**src/rtl/doorlock_pkg.sv**
```systemverilog
// Shared definitions for the door-lock keypad front end: key/vector widths,
// the enter bit position, debounce FSM state encoding and a helper that
// classifies a captured key vector.
package doorlock_pkg;

  localparam int KEY_W     = 10;  // digit buttons 0..9
  localparam int VEC_W     = 11;  // {enter, digits}
  localparam int ENTER_IDX = 10;  // enter bit inside the vector

  typedef enum logic [2:0] {
    ST_IDLE       = 3'd0,
    ST_PRESS_DB   = 3'd1,
    ST_ACCEPT     = 3'd2,
    ST_HELD       = 3'd3,
    ST_RELEASE_DB = 3'd4
  } kd_state_e;

  typedef enum logic [1:0] {
    CAND_NONE  = 2'd0,
    CAND_DIGIT = 2'd1,
    CAND_ENTER = 2'd2,
    CAND_MULTI = 2'd3
  } cand_kind_e;

  // Single digit, enter alone, several buttons at once, or nothing.
  function automatic cand_kind_e classify(input logic [VEC_W-1:0] v);
    int unsigned ones;
    ones = 0;
    for (int i = 0; i < VEC_W; i++) begin
      ones = ones + {31'd0, v[i]};
    end
    if (ones == 0) begin
      return CAND_NONE;
    end else if (ones > 1) begin
      return CAND_MULTI;
    end else if (v[ENTER_IDX]) begin
      return CAND_ENTER;
    end else begin
      return CAND_DIGIT;
    end
  endfunction

endpackage

```
**src/rtl/sync_2ff.sv**
```systemverilog
// Two-flop synchronizer for asynchronous button inputs, one pair of flops
// per bit, cleared by the asynchronous active-low reset.
module sync_2ff #(
  parameter int WIDTH = 1
) (
  input  logic             clock,
  input  logic             reset,
  input  logic [WIDTH-1:0] d_i,
  output logic [WIDTH-1:0] q_o
);

  logic [WIDTH-1:0] meta_q;
  logic [WIDTH-1:0] sync_q;

  // Two-stage resampling into the clock domain.
  always_ff @(posedge clock or negedge reset) begin
    if (!reset) begin
      meta_q <= '0;
      sync_q <= '0;
    end else begin
      meta_q <= d_i;
      sync_q <= meta_q;
    end
  end

  assign q_o = sync_q;

endmodule

```
**src/rtl/keypad_debounce.sv**
```systemverilog
// Keypad debouncer: synchronizes ten digit buttons plus enter, debounces a
// press and its release, and reports each accepted press exactly once
// (key_valid for a digit, x for enter). Holding keys never repeats and a
// second key pressed during a hold is ignored.
// Optional feature macro KEYPAD_MULTIKEY_ERR_EN: when defined, an accepted
// multi-key press pulses err; otherwise such a press is silently dropped
// and err is tied low.
module keypad_debounce
  import doorlock_pkg::*;
#(
  parameter int DEBOUNCE_CYCLES = 4,
  parameter int CNT_W           = 8
) (
  input  logic             clock,
  input  logic             reset,
  input  logic [KEY_W-1:0] key_raw,
  input  logic             enter_raw,
  output logic [KEY_W-1:0] num,
  output logic             x,
  output logic             key_valid,
  output logic             err
);

  // Last count value of a debounce window; reaching it with the input still
  // stable completes the window, so the counter never needs to wrap.
  localparam logic [CNT_W-1:0] CNT_LAST = CNT_W'(DEBOUNCE_CYCLES - 1);
  localparam logic [CNT_W-1:0] CNT_ONE  = CNT_W'(1);

  logic [VEC_W-1:0] kv;

  kd_state_e        state_q, state_d;
  logic [VEC_W-1:0] cand_q, cand_d;
  logic [CNT_W-1:0] cnt_q, cnt_d;
  logic [KEY_W-1:0] num_q, num_d;
  logic             x_q, x_d;
  logic             key_valid_q, key_valid_d;
`ifdef KEYPAD_MULTIKEY_ERR_EN
  logic             err_q, err_d;
`endif

  sync_2ff #(
    .WIDTH (VEC_W)
  ) u_sync (
    .clock (clock),
    .reset (reset),
    .d_i   ({enter_raw, key_raw}),
    .q_o   (kv)
  );

  // State, candidate, counter and registered outputs.
  always_ff @(posedge clock or negedge reset) begin
    if (!reset) begin
      state_q     <= ST_IDLE;
      cand_q      <= '0;
      cnt_q       <= '0;
      num_q       <= '0;
      x_q         <= 1'b0;
      key_valid_q <= 1'b0;
`ifdef KEYPAD_MULTIKEY_ERR_EN
      err_q       <= 1'b0;
`endif
    end else begin
      state_q     <= state_d;
      cand_q      <= cand_d;
      cnt_q       <= cnt_d;
      num_q       <= num_d;
      x_q         <= x_d;
      key_valid_q <= key_valid_d;
`ifdef KEYPAD_MULTIKEY_ERR_EN
      err_q       <= err_d;
`endif
    end
  end

  // Debounce FSM. The pulse registers are loaded on the edge that enters
  // ACCEPT, so the pulse is high for exactly the one ACCEPT cycle and num
  // changes in that same cycle.
  always_comb begin
    state_d     = state_q;
    cand_d      = cand_q;
    cnt_d       = cnt_q;
    num_d       = num_q;
    x_d         = 1'b0;
    key_valid_d = 1'b0;
`ifdef KEYPAD_MULTIKEY_ERR_EN
    err_d       = 1'b0;
`endif
    unique case (state_q)
      ST_IDLE: begin
        if (kv != '0) begin
          cand_d  = kv;
          cnt_d   = '0;
          state_d = ST_PRESS_DB;
        end
      end
      ST_PRESS_DB: begin
        if (kv == '0) begin
          cnt_d   = '0;
          state_d = ST_IDLE;
        end else if (kv != cand_q) begin
          // Bounce or a changed combination: restart on the new value.
          cand_d = kv;
          cnt_d  = '0;
        end else if (cnt_q == CNT_LAST) begin
          cnt_d   = '0;
          state_d = ST_ACCEPT;
          case (classify(cand_q))
            CAND_DIGIT: begin
              num_d       = cand_q[KEY_W-1:0];
              key_valid_d = 1'b1;
            end
            CAND_ENTER: begin
              x_d = 1'b1;
            end
            CAND_MULTI: begin
`ifdef KEYPAD_MULTIKEY_ERR_EN
              err_d = 1'b1;
`endif
            end
            default: ;
          endcase
        end else begin
          cnt_d = cnt_q + CNT_ONE;
        end
      end
      ST_ACCEPT: begin
        cnt_d   = '0;
        state_d = ST_HELD;
      end
      ST_HELD: begin
        if (kv == '0) begin
          cnt_d   = '0;
          state_d = ST_RELEASE_DB;
        end
      end
      ST_RELEASE_DB: begin
        if (kv != '0) begin
          cnt_d   = '0;
          state_d = ST_HELD;
        end else if (cnt_q == CNT_LAST) begin
          cnt_d   = '0;
          state_d = ST_IDLE;
        end else begin
          cnt_d = cnt_q + CNT_ONE;
        end
      end
      default: begin
        cnt_d   = '0;
        state_d = ST_IDLE;
      end
    endcase
  end

  assign num       = num_q;
  assign x         = x_q;
  assign key_valid = key_valid_q;
`ifdef KEYPAD_MULTIKEY_ERR_EN
  assign err       = err_q;
`else
  assign err       = 1'b0;
`endif

endmodule

```
**config.mk**
```make
export PLATFORM = asap7
export DESIGN_NAME = keypad_debounce
export DESIGN_NICKNAME = d
export VERILOG_FILES = /design/src/rtl/doorlock_pkg.sv /design/src/rtl/sync_2ff.sv /design/src/rtl/keypad_debounce.sv
export SDC_FILE = /design/constraint.sdc
export NUM_CORES = 1
export LEC_CHECK = 0
export BUFFER_PORTS_ARGS = -buffer_cell BUFx2_ASAP7_75t_R
export CELL_PAD_IN_SITES_DETAIL_PLACEMENT = 0
export CELL_PAD_IN_SITES_GLOBAL_PLACEMENT = 2
export CORE_ASPECT_RATIO = 0.75
export CORE_MARGIN = 1.2
export CORE_UTILIZATION = 40
export CORNER = BC
export DETAILED_ROUTE_END_ITERATION = 10
export HOLD_SLACK_MARGIN = 12.0
export PLACE_DENSITY_LB_ADDON = 0.1
export SLEW_MARGIN = 30
export SYNTH_ARGS = -nofsm -noshare
export SYNTH_HDL_FRONTEND = slang
export SYNTH_HIERARCHICAL = 1
export SYNTH_MINIMUM_KEEP_SIZE = 0
export SYNTH_SLANG_ARGS = --single-unit
```
**constraint.sdc**
```tcl
# times in ps, capacitances in fF
create_clock -name clock -period 510 [get_ports clock]
set_clock_uncertainty 10 [all_clocks]
set_input_delay 51 -clock clock [delete_from_list [all_inputs] [get_ports clock]]
set_output_delay 51 -clock clock [all_outputs]
set_load 10 [all_outputs]
```
## Yosys cells after proc, flatten, opt, wreduce, memory -nomap -nowiden

Index checks and enable logic that the tools add are counted.

- Add/subtract/negate cells: 11
- Multiply operators: 0
- Div/mod/pow operators: 0
- Order comparisons: 1
- Eq/ne operators: 15
- Shift-type cells: 0
- Muxes and demuxes: 36
- Bitwise operators: 2
- Reduce and logical (&&, ||, !) cells: 9

Operators with widths:

| cell | number |
|---|---|
| $mux 8 | 6 |
| $mux 11 | 3 |
| $logic_not 32->1 | 1 |
| $pmux 8 s4 | 1 |
| $pmux 11 s2 | 1 |
| $mux 3 | 7 |
| $pmux 3 s5 | 1 |
| $mux 2 | 7 |
| $add 10x1->11 | 1 |
| $gt 11x1->1 const B | 1 |
| $logic_not 11->1 | 1 |
| $ne 11x11->1 | 1 |
| $reduce_bool 11->1 | 1 |
| $add 9x1->10 | 1 |
| $mux 1 | 10 |
| $reduce_and 5->1 | 2 |
| $add 8x1->9 | 1 |
| $ne 3x3->1 const B | 3 |
| $add 7x1->8 | 1 |
| $add 8x1->8 const B | 1 |
| $eq 8x2->1 const B | 1 |
| $ne 2x2->1 const B | 4 |
| $add 6x1->7 | 1 |
| $add 5x1->6 | 1 |
| 14 further kinds | 16 |

- Register bits: 56
- Bits in latches: 0
- RAM bits: 0
- ROM bits: 0
- Input port bits: 13
- Output and inout port bits: 13
- Logic and storage cells: 82
- Memories: 0

## Longest topological paths before layout

Gate-level depths: netlist of the first run.

- Depth in word-level cells: 23
- Mapped depth: 10
- Depth with buffers taken out: 8

## Hierarchy

Netlist of the first run, hierarchy kept.

Modules (own cells, without submodules):

| module | instances | cells an instance | area each (µm²) | sequential area each (µm²) |
|---|---|---|---|---|
| keypad_debounce | 1 | 206 | 29.772 | 12.889 |
| sync_2ff | 1 | 45 | 9.987 | 8.340 |

## Least setup slack after synthesis of the first run

OpenSTA, ideal clock, no wires.

- Path type: reg2reg
- From: register cand_q[1]
- To: register num_q[0], in the netlist num[0]
- Setup time: 14.8 ps
- Arrival: 229.3 ps
- Data required time: 485.2 ps
- Setup slack: 255.9 ps
- Stages on the path, launching flop included: 9
- Buffers on the path: 1
- Period minus slack after synthesis: 254.1 ps
- Cells stage by stage: DFFASRHQNx1 > XNOR2x1 > XNOR2x1 > XNOR2x1 > MAJx2 > OR4x2 > NOR3x1 > BUFx6f > OA21x2

- Longest elaborated chain between the ends: 19
- Elaborated cells between the ends (all ways): 22
- Those cells by class: 10 x add/sub; 1 x order compare; 2 x eq/ne; 6 x mux; 1 x bitwise; 2 x reduce/logical

Ends and longest elaborated chain:

| item | RTL line | text |
|---|---|---|
| start, declared | keypad_debounce.sv:32 | `logic [VEC_W-1:0] cand_q, cand_d;` |
| start signal, assigned | keypad_debounce.sv:64 | `cand_q <= cand_d;` |
| $add 1x1->2 | doorlock_pkg.sv:30 | `ones = ones + {31'd0, v[i]};` |
| $add 2x1->3 | doorlock_pkg.sv:30 |  |
| $add 3x1->4 | doorlock_pkg.sv:30 |  |
| $add 4x1->5 | doorlock_pkg.sv:30 |  |
| $add 5x1->6 | doorlock_pkg.sv:30 |  |
| $add 6x1->7 | doorlock_pkg.sv:30 |  |
| $add 7x1->8 | doorlock_pkg.sv:30 |  |
| $add 8x1->9 | doorlock_pkg.sv:30 |  |
| [3 not listed] | - |  |
| $mux 2 | doorlock_pkg.sv:34 | `end else if (ones > 1) begin` |
| $mux 2 | doorlock_pkg.sv:32 | `if (ones == 0) begin` |
| $mux 2 | keypad_debounce.sv:104 | `end else if (cnt_q == CNT_LAST) begin` |
| $mux 2 | keypad_debounce.sv:100 | `end else if (kv != cand_q) begin` |
| $mux 2 | keypad_debounce.sv:97 | `if (kv == '0) begin` |
| $mux 2 | keypad_debounce.sv:88 | `unique case (state_q)` |
| $eq 2x1->1 | keypad_debounce.sv:107 | `case (classify(cand_q))` |
| $reduce_and 5->1 (no source line) (*) | - |  |
| end signal, assigned | keypad_debounce.sv:66 | `num_q <= num_d;` |
| end, declared | keypad_debounce.sv:34 | `logic [KEY_W-1:0] num_q, num_d;` |

Mark *: on every way between the ends. The rest lies on a longest branch, timed or not. The select of a mux whose other input is x is not followed.
A chain may end at the register's enable or synchronous reset.

## Worst setup path after layout of the first run

- From: register cand_q[1]
- To: register num_q[1], in the netlist num[1]

- Longest elaborated chain between the ends: 19
- Elaborated cells between the ends (all ways): 22
- Those cells by class: 10 x add/sub; 1 x order compare; 2 x eq/ne; 6 x mux; 1 x bitwise; 2 x reduce/logical

Ends and longest elaborated chain:

| item | RTL line |
|---|---|
| $add 1x1->2 | doorlock_pkg.sv:30 |
| $add 2x1->3 | doorlock_pkg.sv:30 |
| $add 3x1->4 | doorlock_pkg.sv:30 |
| $add 4x1->5 | doorlock_pkg.sv:30 |
| $add 5x1->6 | doorlock_pkg.sv:30 |
| $add 6x1->7 | doorlock_pkg.sv:30 |
| $add 7x1->8 | doorlock_pkg.sv:30 |
| $add 8x1->9 | doorlock_pkg.sv:30 |
| [3 not listed] | - |
| $mux 2 | doorlock_pkg.sv:34 |
| $mux 2 | doorlock_pkg.sv:32 |
| $mux 2 | keypad_debounce.sv:104 |
| $mux 2 | keypad_debounce.sv:100 |
| $mux 2 | keypad_debounce.sv:97 |
| $mux 2 | keypad_debounce.sv:88 |
| $eq 2x1->1 | keypad_debounce.sv:107 |
| $reduce_and 5->1 (no source line) | - |

Parallel ways exist; a longest one is shown, timed or not. The select of a mux whose other input is x is not followed.

==> results of run 1 <==
per-stage QoR:
| stage | util [%] | area [um2] | std cells | setup slack, ps |
|---|---|---|---|---|
| finish | 49.1 | 47.1 | 411 | 218 |
| global route | 49.1 | 47.1 | 411 | 210 |
| CTS | 49.1 | 47.1 | 411 | 220 |
| detailed placement | 46.7 | 44.7 | 381 | 225 |
| global placement | 46.7 | 44.7 | 381 | 229 |
| floorplan | - | 42.1 | 305 | 256 |
power groups by stage:
| stage | logic [mW] | clock network (mW) | registers [mW] |
|---|---|---|---|
| floorplan | 0.279 | 0 | 0.201 |
| global placement | 0.276 | 0 | 0.211 |
| detailed placement | 0.276 | 0 | 0.211 |
| CTS | 0.280 | 0.0865 | 0.207 |
| global route | 0.295 | 0.0900 | 0.210 |
| finish | 0.281 | 0.0837 | 0.207 |
tightest hold or removal path: stages:
cell and delay, ps:
BUFx2 10, BUFx2 12, BUFx2 12
state kept, by name, indices dropped and copies added (netlist names):
name	flops
u_sync/meta_q	11
x	1
cand_q	11
key_valid	1
num	10
state_q	3
cnt_q	8
u_sync/q_o	11
logic make-up (layout without fill, tap and decap cells):
family | Yosys count | after routing | share of synthesized area (%)
simple gates | 68 | 68 | 16.9
buf+inv | 62 | 106 | 9.79
flops | 56 | 56 | 53.4
compound gates | 38 | 38 | 9.79
xor+xnor | 21 | 21 | 8.76
fa+ha+maj | 3 | 3 | 0.990
other cells | 3 | 57 | 0.330
cell usage in the layout, fill, tap and decap left out, types with 7 or more instances in the layout:
cell type,count
AND2x2,7
AO21x1,13
BUFx2,47
DFFASRHQNx1,56
INVx1,30
INVx3,22
NOR2x1,14
OA21x2,14
OR4x1,15
TIEHIx1,56
XOR2x2,12
area by class of cell:
type / count / area (um2)
inverters: 52 / 2.92
tie cells: 57 / 2.49
fillers: 510 / 48.7
well taps: 62 / 1.81
repair buffers: 46 / 3.35
multi-input cells: 130 / 14.5
clock buffers: 6 / 0.583
flip-flops and latches: 56 / 21.2
clock inverters: 2 / 0.190
worst max-delay path by stage:
| stage | slack, ps | to | cells past startpoint |
|---|---|---|---|
| floorplan | 256 | num[0] | 8 |
| global placement | 229 | num[8] | 7 |
| detailed placement | 225 | num[1] | 7 |
| CTS | 220 | num[9] | 7 |
| global route | 210 | num[9] | 6 |
| finish | 218 | num[1] | 7 |
what timing repair did:
| action | in CTS | in global routing |
|---|---|---|
| hold endpoints to repair | 11 | 0 |
| hold buffers | 22 | 0 |
| setup buffers | 0 | 0 |
per-layer routing:
layer / global-route usage, % / vias up
M2: 13.1 / 1308
M6: 0 / 0
M1: - / 922
M7: 0 / -
M4: 2.18 / 17
M3: 9.65 / 62
M5: 1.15 / 0
==> impl_metrics.csv, run 1 <==
group,metric,value,unit
placed_design,dp_hpwl,437,um
routing,vias_per_cell,5.62,
sta,holdWs,15.0,ps
sta,tightest_slew,200,ps
sta,fin_tns_setup,0,ps
cts,cts_buffers,5,
setup_path,required,532,ps
routing,drtAntennaViolNets,0,
synth,yosysTopAreaCell,"DFFASRHQNx1",
setup_path,r2r_slack,218,ps
setup_path,cp_max_fo,12,
setup_path,critical_path.top_delay_family,"simple AND/OR/NAND/NOR gates",
cells_and_area,drive_gt1_share,36.4,%
floorplan,design.die.area,154,um2
setup_path,cp-start-kind,"register",
setup_path,path_cells,"XNOR2x1 -> XNOR2x1 -> XNOR2x1 -> MAJx2 -> OR4x2 -> NOR3x1 -> OA21x2",
worst_hold_path,min_path_type,"input port to register",
power_and_ir_drop,power_frac_seq,36.2,%
power_and_ir_drop,switching_power,0.237,mW
sta,slew_headroom,37.4,%
setup_path,worst_path_largest_cell_delay,64,ps
floorplan,start_util,41.5,%
setup_path,path_common_cell,"XNOR2x1",
global_routing,grt_use_total,5.30,%
synth,ys.flop_type,"DFFASRHQNx1",
power_and_ir_drop,power_leakage,21.9,nW
cts,cts.clk_slew.worst_paths,25,ps
routing,vias,2309,
setup_path,rr_endpoint,"num[1]",
routing,wl_m3,279,um
worst_hold_path,hold_depth,3,
power_and_ir_drop,comb_power_share,49.2,%
sta,period_share,57.2,%
worst_hold_path,worstHoldStart,"key_raw[5]",
sta,max_freq,3430,MHz
routing,wl_m2,292,um
setup_path,slowest_stage,"DFFASRHQNx1",
floorplan,placement_rows,31,
synth,synth_cell_type_count,34,
setup_path,cp_data_arrival_time,314,ps
global_routing,grt_overflow_total,0,
synth,yosys_register_bits,56,
placed_design,place_congestion,0.550,
placed_design,portBuffers,24,
power_and_ir_drop,total_power,0.571,mW
floorplan,ios,26,
global_routing,grt_max_degree,57,
setup_path,cp-end-kind,"register",
worst_hold_path,hold_end,"u_sync/meta_q[5]",
cts,cts_tree,"done",
cts,h-tree-depth,2,
synth,synth_top_cells_by_area,"DFFASRHQNx1 53%, XOR2x2 4.8%, INVx3 4.0%",
run,max_cap_violations,0,
cells_and_area,num_antenna_cells,0,
synth,synthTopCellsByCount,"56 x DFFASRHQNx1, 30 x INVx1, 22 x INVx3",
cts,clockBufferDepth,2,
routing,drtPass1Iterations,2,
cells_and_area,nets,361,
routing,wirelength,616,um
setup_path,worstSetupPathType,"register to register",
setup_path,r2r_cells,7,
power_and_ir_drop,p_clk_share,14.7,%
synth,avgSynthCellArea,0.158,um2
routing,drc,0,
cts,clkLatencyLatePin,46,ps
power_and_ir_drop,power_density,12100,nW/um2
cells_and_area,synthToLayoutAreaGrowth,18.4,%
cts,cts_resized,0,
synth,yosysSeqAreaShare,53.4,%
synth,synth_top_area_share,53.4,%
routing,wl_m4,34,um
setup_path,crit_path_start,"cand_q[1]",
routing,routed.top_layer,"M5",
synth,synth_area,39.8,um2
floorplan,die_x,13.9,um
global_routing,grt_pass1_vias,2204,
global_routing,grt_first_pass_wirelength,1.05,mm
synth,async_reset_ff_share,100,%
floorplan,coreArea,95.8,um2
sta,rsz0062_at_grt,"no",
cts,cts_sinks,56,
power_and_ir_drop,sw_frac_of_total,41.5,%
routing,wl_per_cell,1.50,um
power_and_ir_drop,ir_worst_vdd,2.80,mV
synth,yosys_warnings,33,
sta,setup_viol,0,
sta,drv_slew,0,
power_and_ir_drop,p_int,0.334,mW
cts,root_buffer,"BUFx4",
sta,final_hold_viol_count,0,
setup_path,crit_buf_inv,0,
setup_path,timing.rr.start,"cand_q[1]",
synth,synth_most_common_cell,"DFFASRHQNx1",
synth,syn_inst,251,
status,status,"finished clean",
routing,drtIter0Drc,101,
sta,period_needed,292,ps
floorplan,die_h,11.0,um
(Power assumes the default switching activity.)
==> inputs of run 2 (changes only) <==
- CORE_UTILIZATION: 40 -> 38
- clock period: 510 -> 250 ps (I/O delays scaled with it)
==> run 2 against run 1 <==
The run now ends with setup timing unresolved. Critical path depth rose by 1. Setup slack got worse by 220 ps. Sequential power is 91% higher. Critical path type unchanged.
==> impl_metrics.csv, run 2 (same netlist as run 1, synthesis figures left out) <==
group,metric,value,unit
status,status,"finished, violations left",
status,violations,"setup timing",
cells_and_area,drive_gt1_share,46.1,%
cts,clkLatencyLatePin,46,ps
sta,tightest_slew,85.5,ps
setup_path,cp_max_fo,6,
routing,wirelength,692,um
setup_path,cp-start-kind,"register",
setup_path,cp_data_arrival_time,277,ps
sta,rsz0062_at_grt,"yes",
cells_and_area,num_antenna_cells,0,
sta,period_share,102,%
cells_and_area,final_common_cell,"BUFx2",
power_and_ir_drop,total_power,1.35,mW
placed_design,dp_hpwl,488,um
cts,h-tree-depth,2,
cts,cts_sinks,56,
setup_path,crit_path_start,"cand_q[0]",
global_routing,grt_use_total,5.66,%
cts,clockBufferDepth,2,
floorplan,die_x,14.2,um
worst_hold_path,min_path_type,"input port to asynchronous set/reset pin",
power_and_ir_drop,power_density,25600,nW/um2
setup_path,worstSetupPathType,"register to register",
cts,cts.clk_slew.worst_paths,24,ps
floorplan,design.die.area,160,um2
sta,slew_headroom,73.3,%
routing,drtIter0Drc,72,
floorplan,placement_rows,32,
power_and_ir_drop,ir_worst_vdd,5.40,mV
global_routing,grt_first_pass_wirelength,1.16,mm
routing,drc,0,
setup_path,timing.rr.start,"cand_q[0]",
routing,drtPass1Iterations,2,
setup_path,required,273,ps
sta,drv_slew,0,
floorplan,start_util,39.3,%
global_routing,grt_max_degree,32,
global_routing,grt_pass1_vias,2509,
sta,final_hold_viol_count,0,
cts,root_buffer,"BUFx4",
sta,period_needed,254,ps
sta,fin_tns_setup,-37.3,ps
sta,setup_viol,11,
cells_and_area,layout_common_cells,"76 x BUFx2, 56 x DFFASRHQNx1, 56 x TIEHIx1",
power_and_ir_drop,power_leakage,26.8,nW
routing,drtAntennaViolNets,0,
floorplan,die_h,11.3,um
sta,max_freq,3940,MHz
placed_design,place_congestion,0.530,
floorplan,coreArea,101,um2
cells_and_area,fill_cells,560,
global_routing,grt_overflow_total,0,
routing,vias_per_cell,5.55,
cells_and_area,synthToLayoutAreaGrowth,32.3,%
cts,cts_tree,"done",
setup_path,cp-end-kind,"register",
floorplan,ios,26,
placed_design,portBuffers,24,
run,max_cap_violations,0,
routing,vias,2640,
routing,wl_per_cell,1.45,um
cts,cts_buffers,5,
sta,holdWs,13.2,ps
cells_and_area,nets,424,
sta,fin_ws,-4.08,ps
==> run 2: area by class of cell <==
type / count / area (um2) / share of cell area [%]
clock buffer: 6 / 0.583 / 1.11
clock inverter: 2 / 0.175 / 0.333
inverter: 52 / 2.92 / 5.54
multi-input combinational: 130 / 14.5 / 27.6
sequential: 56 / 21.2 / 40.3
tap: 64 / 1.87 / 3.55
tie: 57 / 2.49 / 4.74
timing repair buffer: 109 / 8.85 / 16.8
==> run 2: critical path, cell delays in order, from the launching register on <==
cell,delay (ps)
DFFASRHQNx1,58
XNOR2x1,23
XNOR2x1,21
XNOR2x1,22
MAJx2,22
OR4x2,37
NOR3x1,14
BUFx3,18
OA21x2,16
==> run 2: through the flow <==
step | cell area, um2 | utilization [%] | std cells | setup WS, ps
global route | 52.6 | 52.0 | 476 | -10.8
floorplan | 42.1 | - | 305 | -1.77
CTS | 52.3 | 51.6 | 473 | -3.76
detailed placement | 47.8 | 47.2 | 414 | -4.87
finish | 52.6 | 52.0 | 476 | -4.08
global placement | 47.8 | 47.2 | 414 | -1.53
==> run 2: repair_timing <==
| action | in CTS | in global routing |
|---|---|---|
| setup endpoints to repair | 14 | 18 |
| hold buffers | 48 | 2 |
| gates cloned | 0 | 1 |
| hold endpoints to repair | 67 | 2 |
| pin swaps | 3 | 4 |
| setup buffers | 3 | 0 |
| resized for setup | 0 | 4 |
==> run 2: final timing paths <==
check,to,slack [ps],depth (start not counted)
max,num[5],-4,8
min,u_sync/q_o[4],13,5
max reg2reg,num[5],-4,8
min reg2reg,u_sync/q_o[9],24,1
max in group asynchronous,cand_q[7],158,6
min in group clock,u_sync/meta_q[0],13,5
==> run 2: report_power, final <==
group          internal, mW  switching [mW]
logic                 0.435           0.349
registers             0.331          0.0655
clock network        0.0593           0.109
==> run 2: layer usage <==
metal / global-route usage [%] / wire length (um) / share of wire [%]
M7: 0 / 0 / 0
M6: 0 / 0 / 0
M5: 1.09 / 11 / 1.6
M4: 2.04 / 46 / 6.6
M3: 10.8 / 316 / 46
M2: 13.8 / 317 / 46
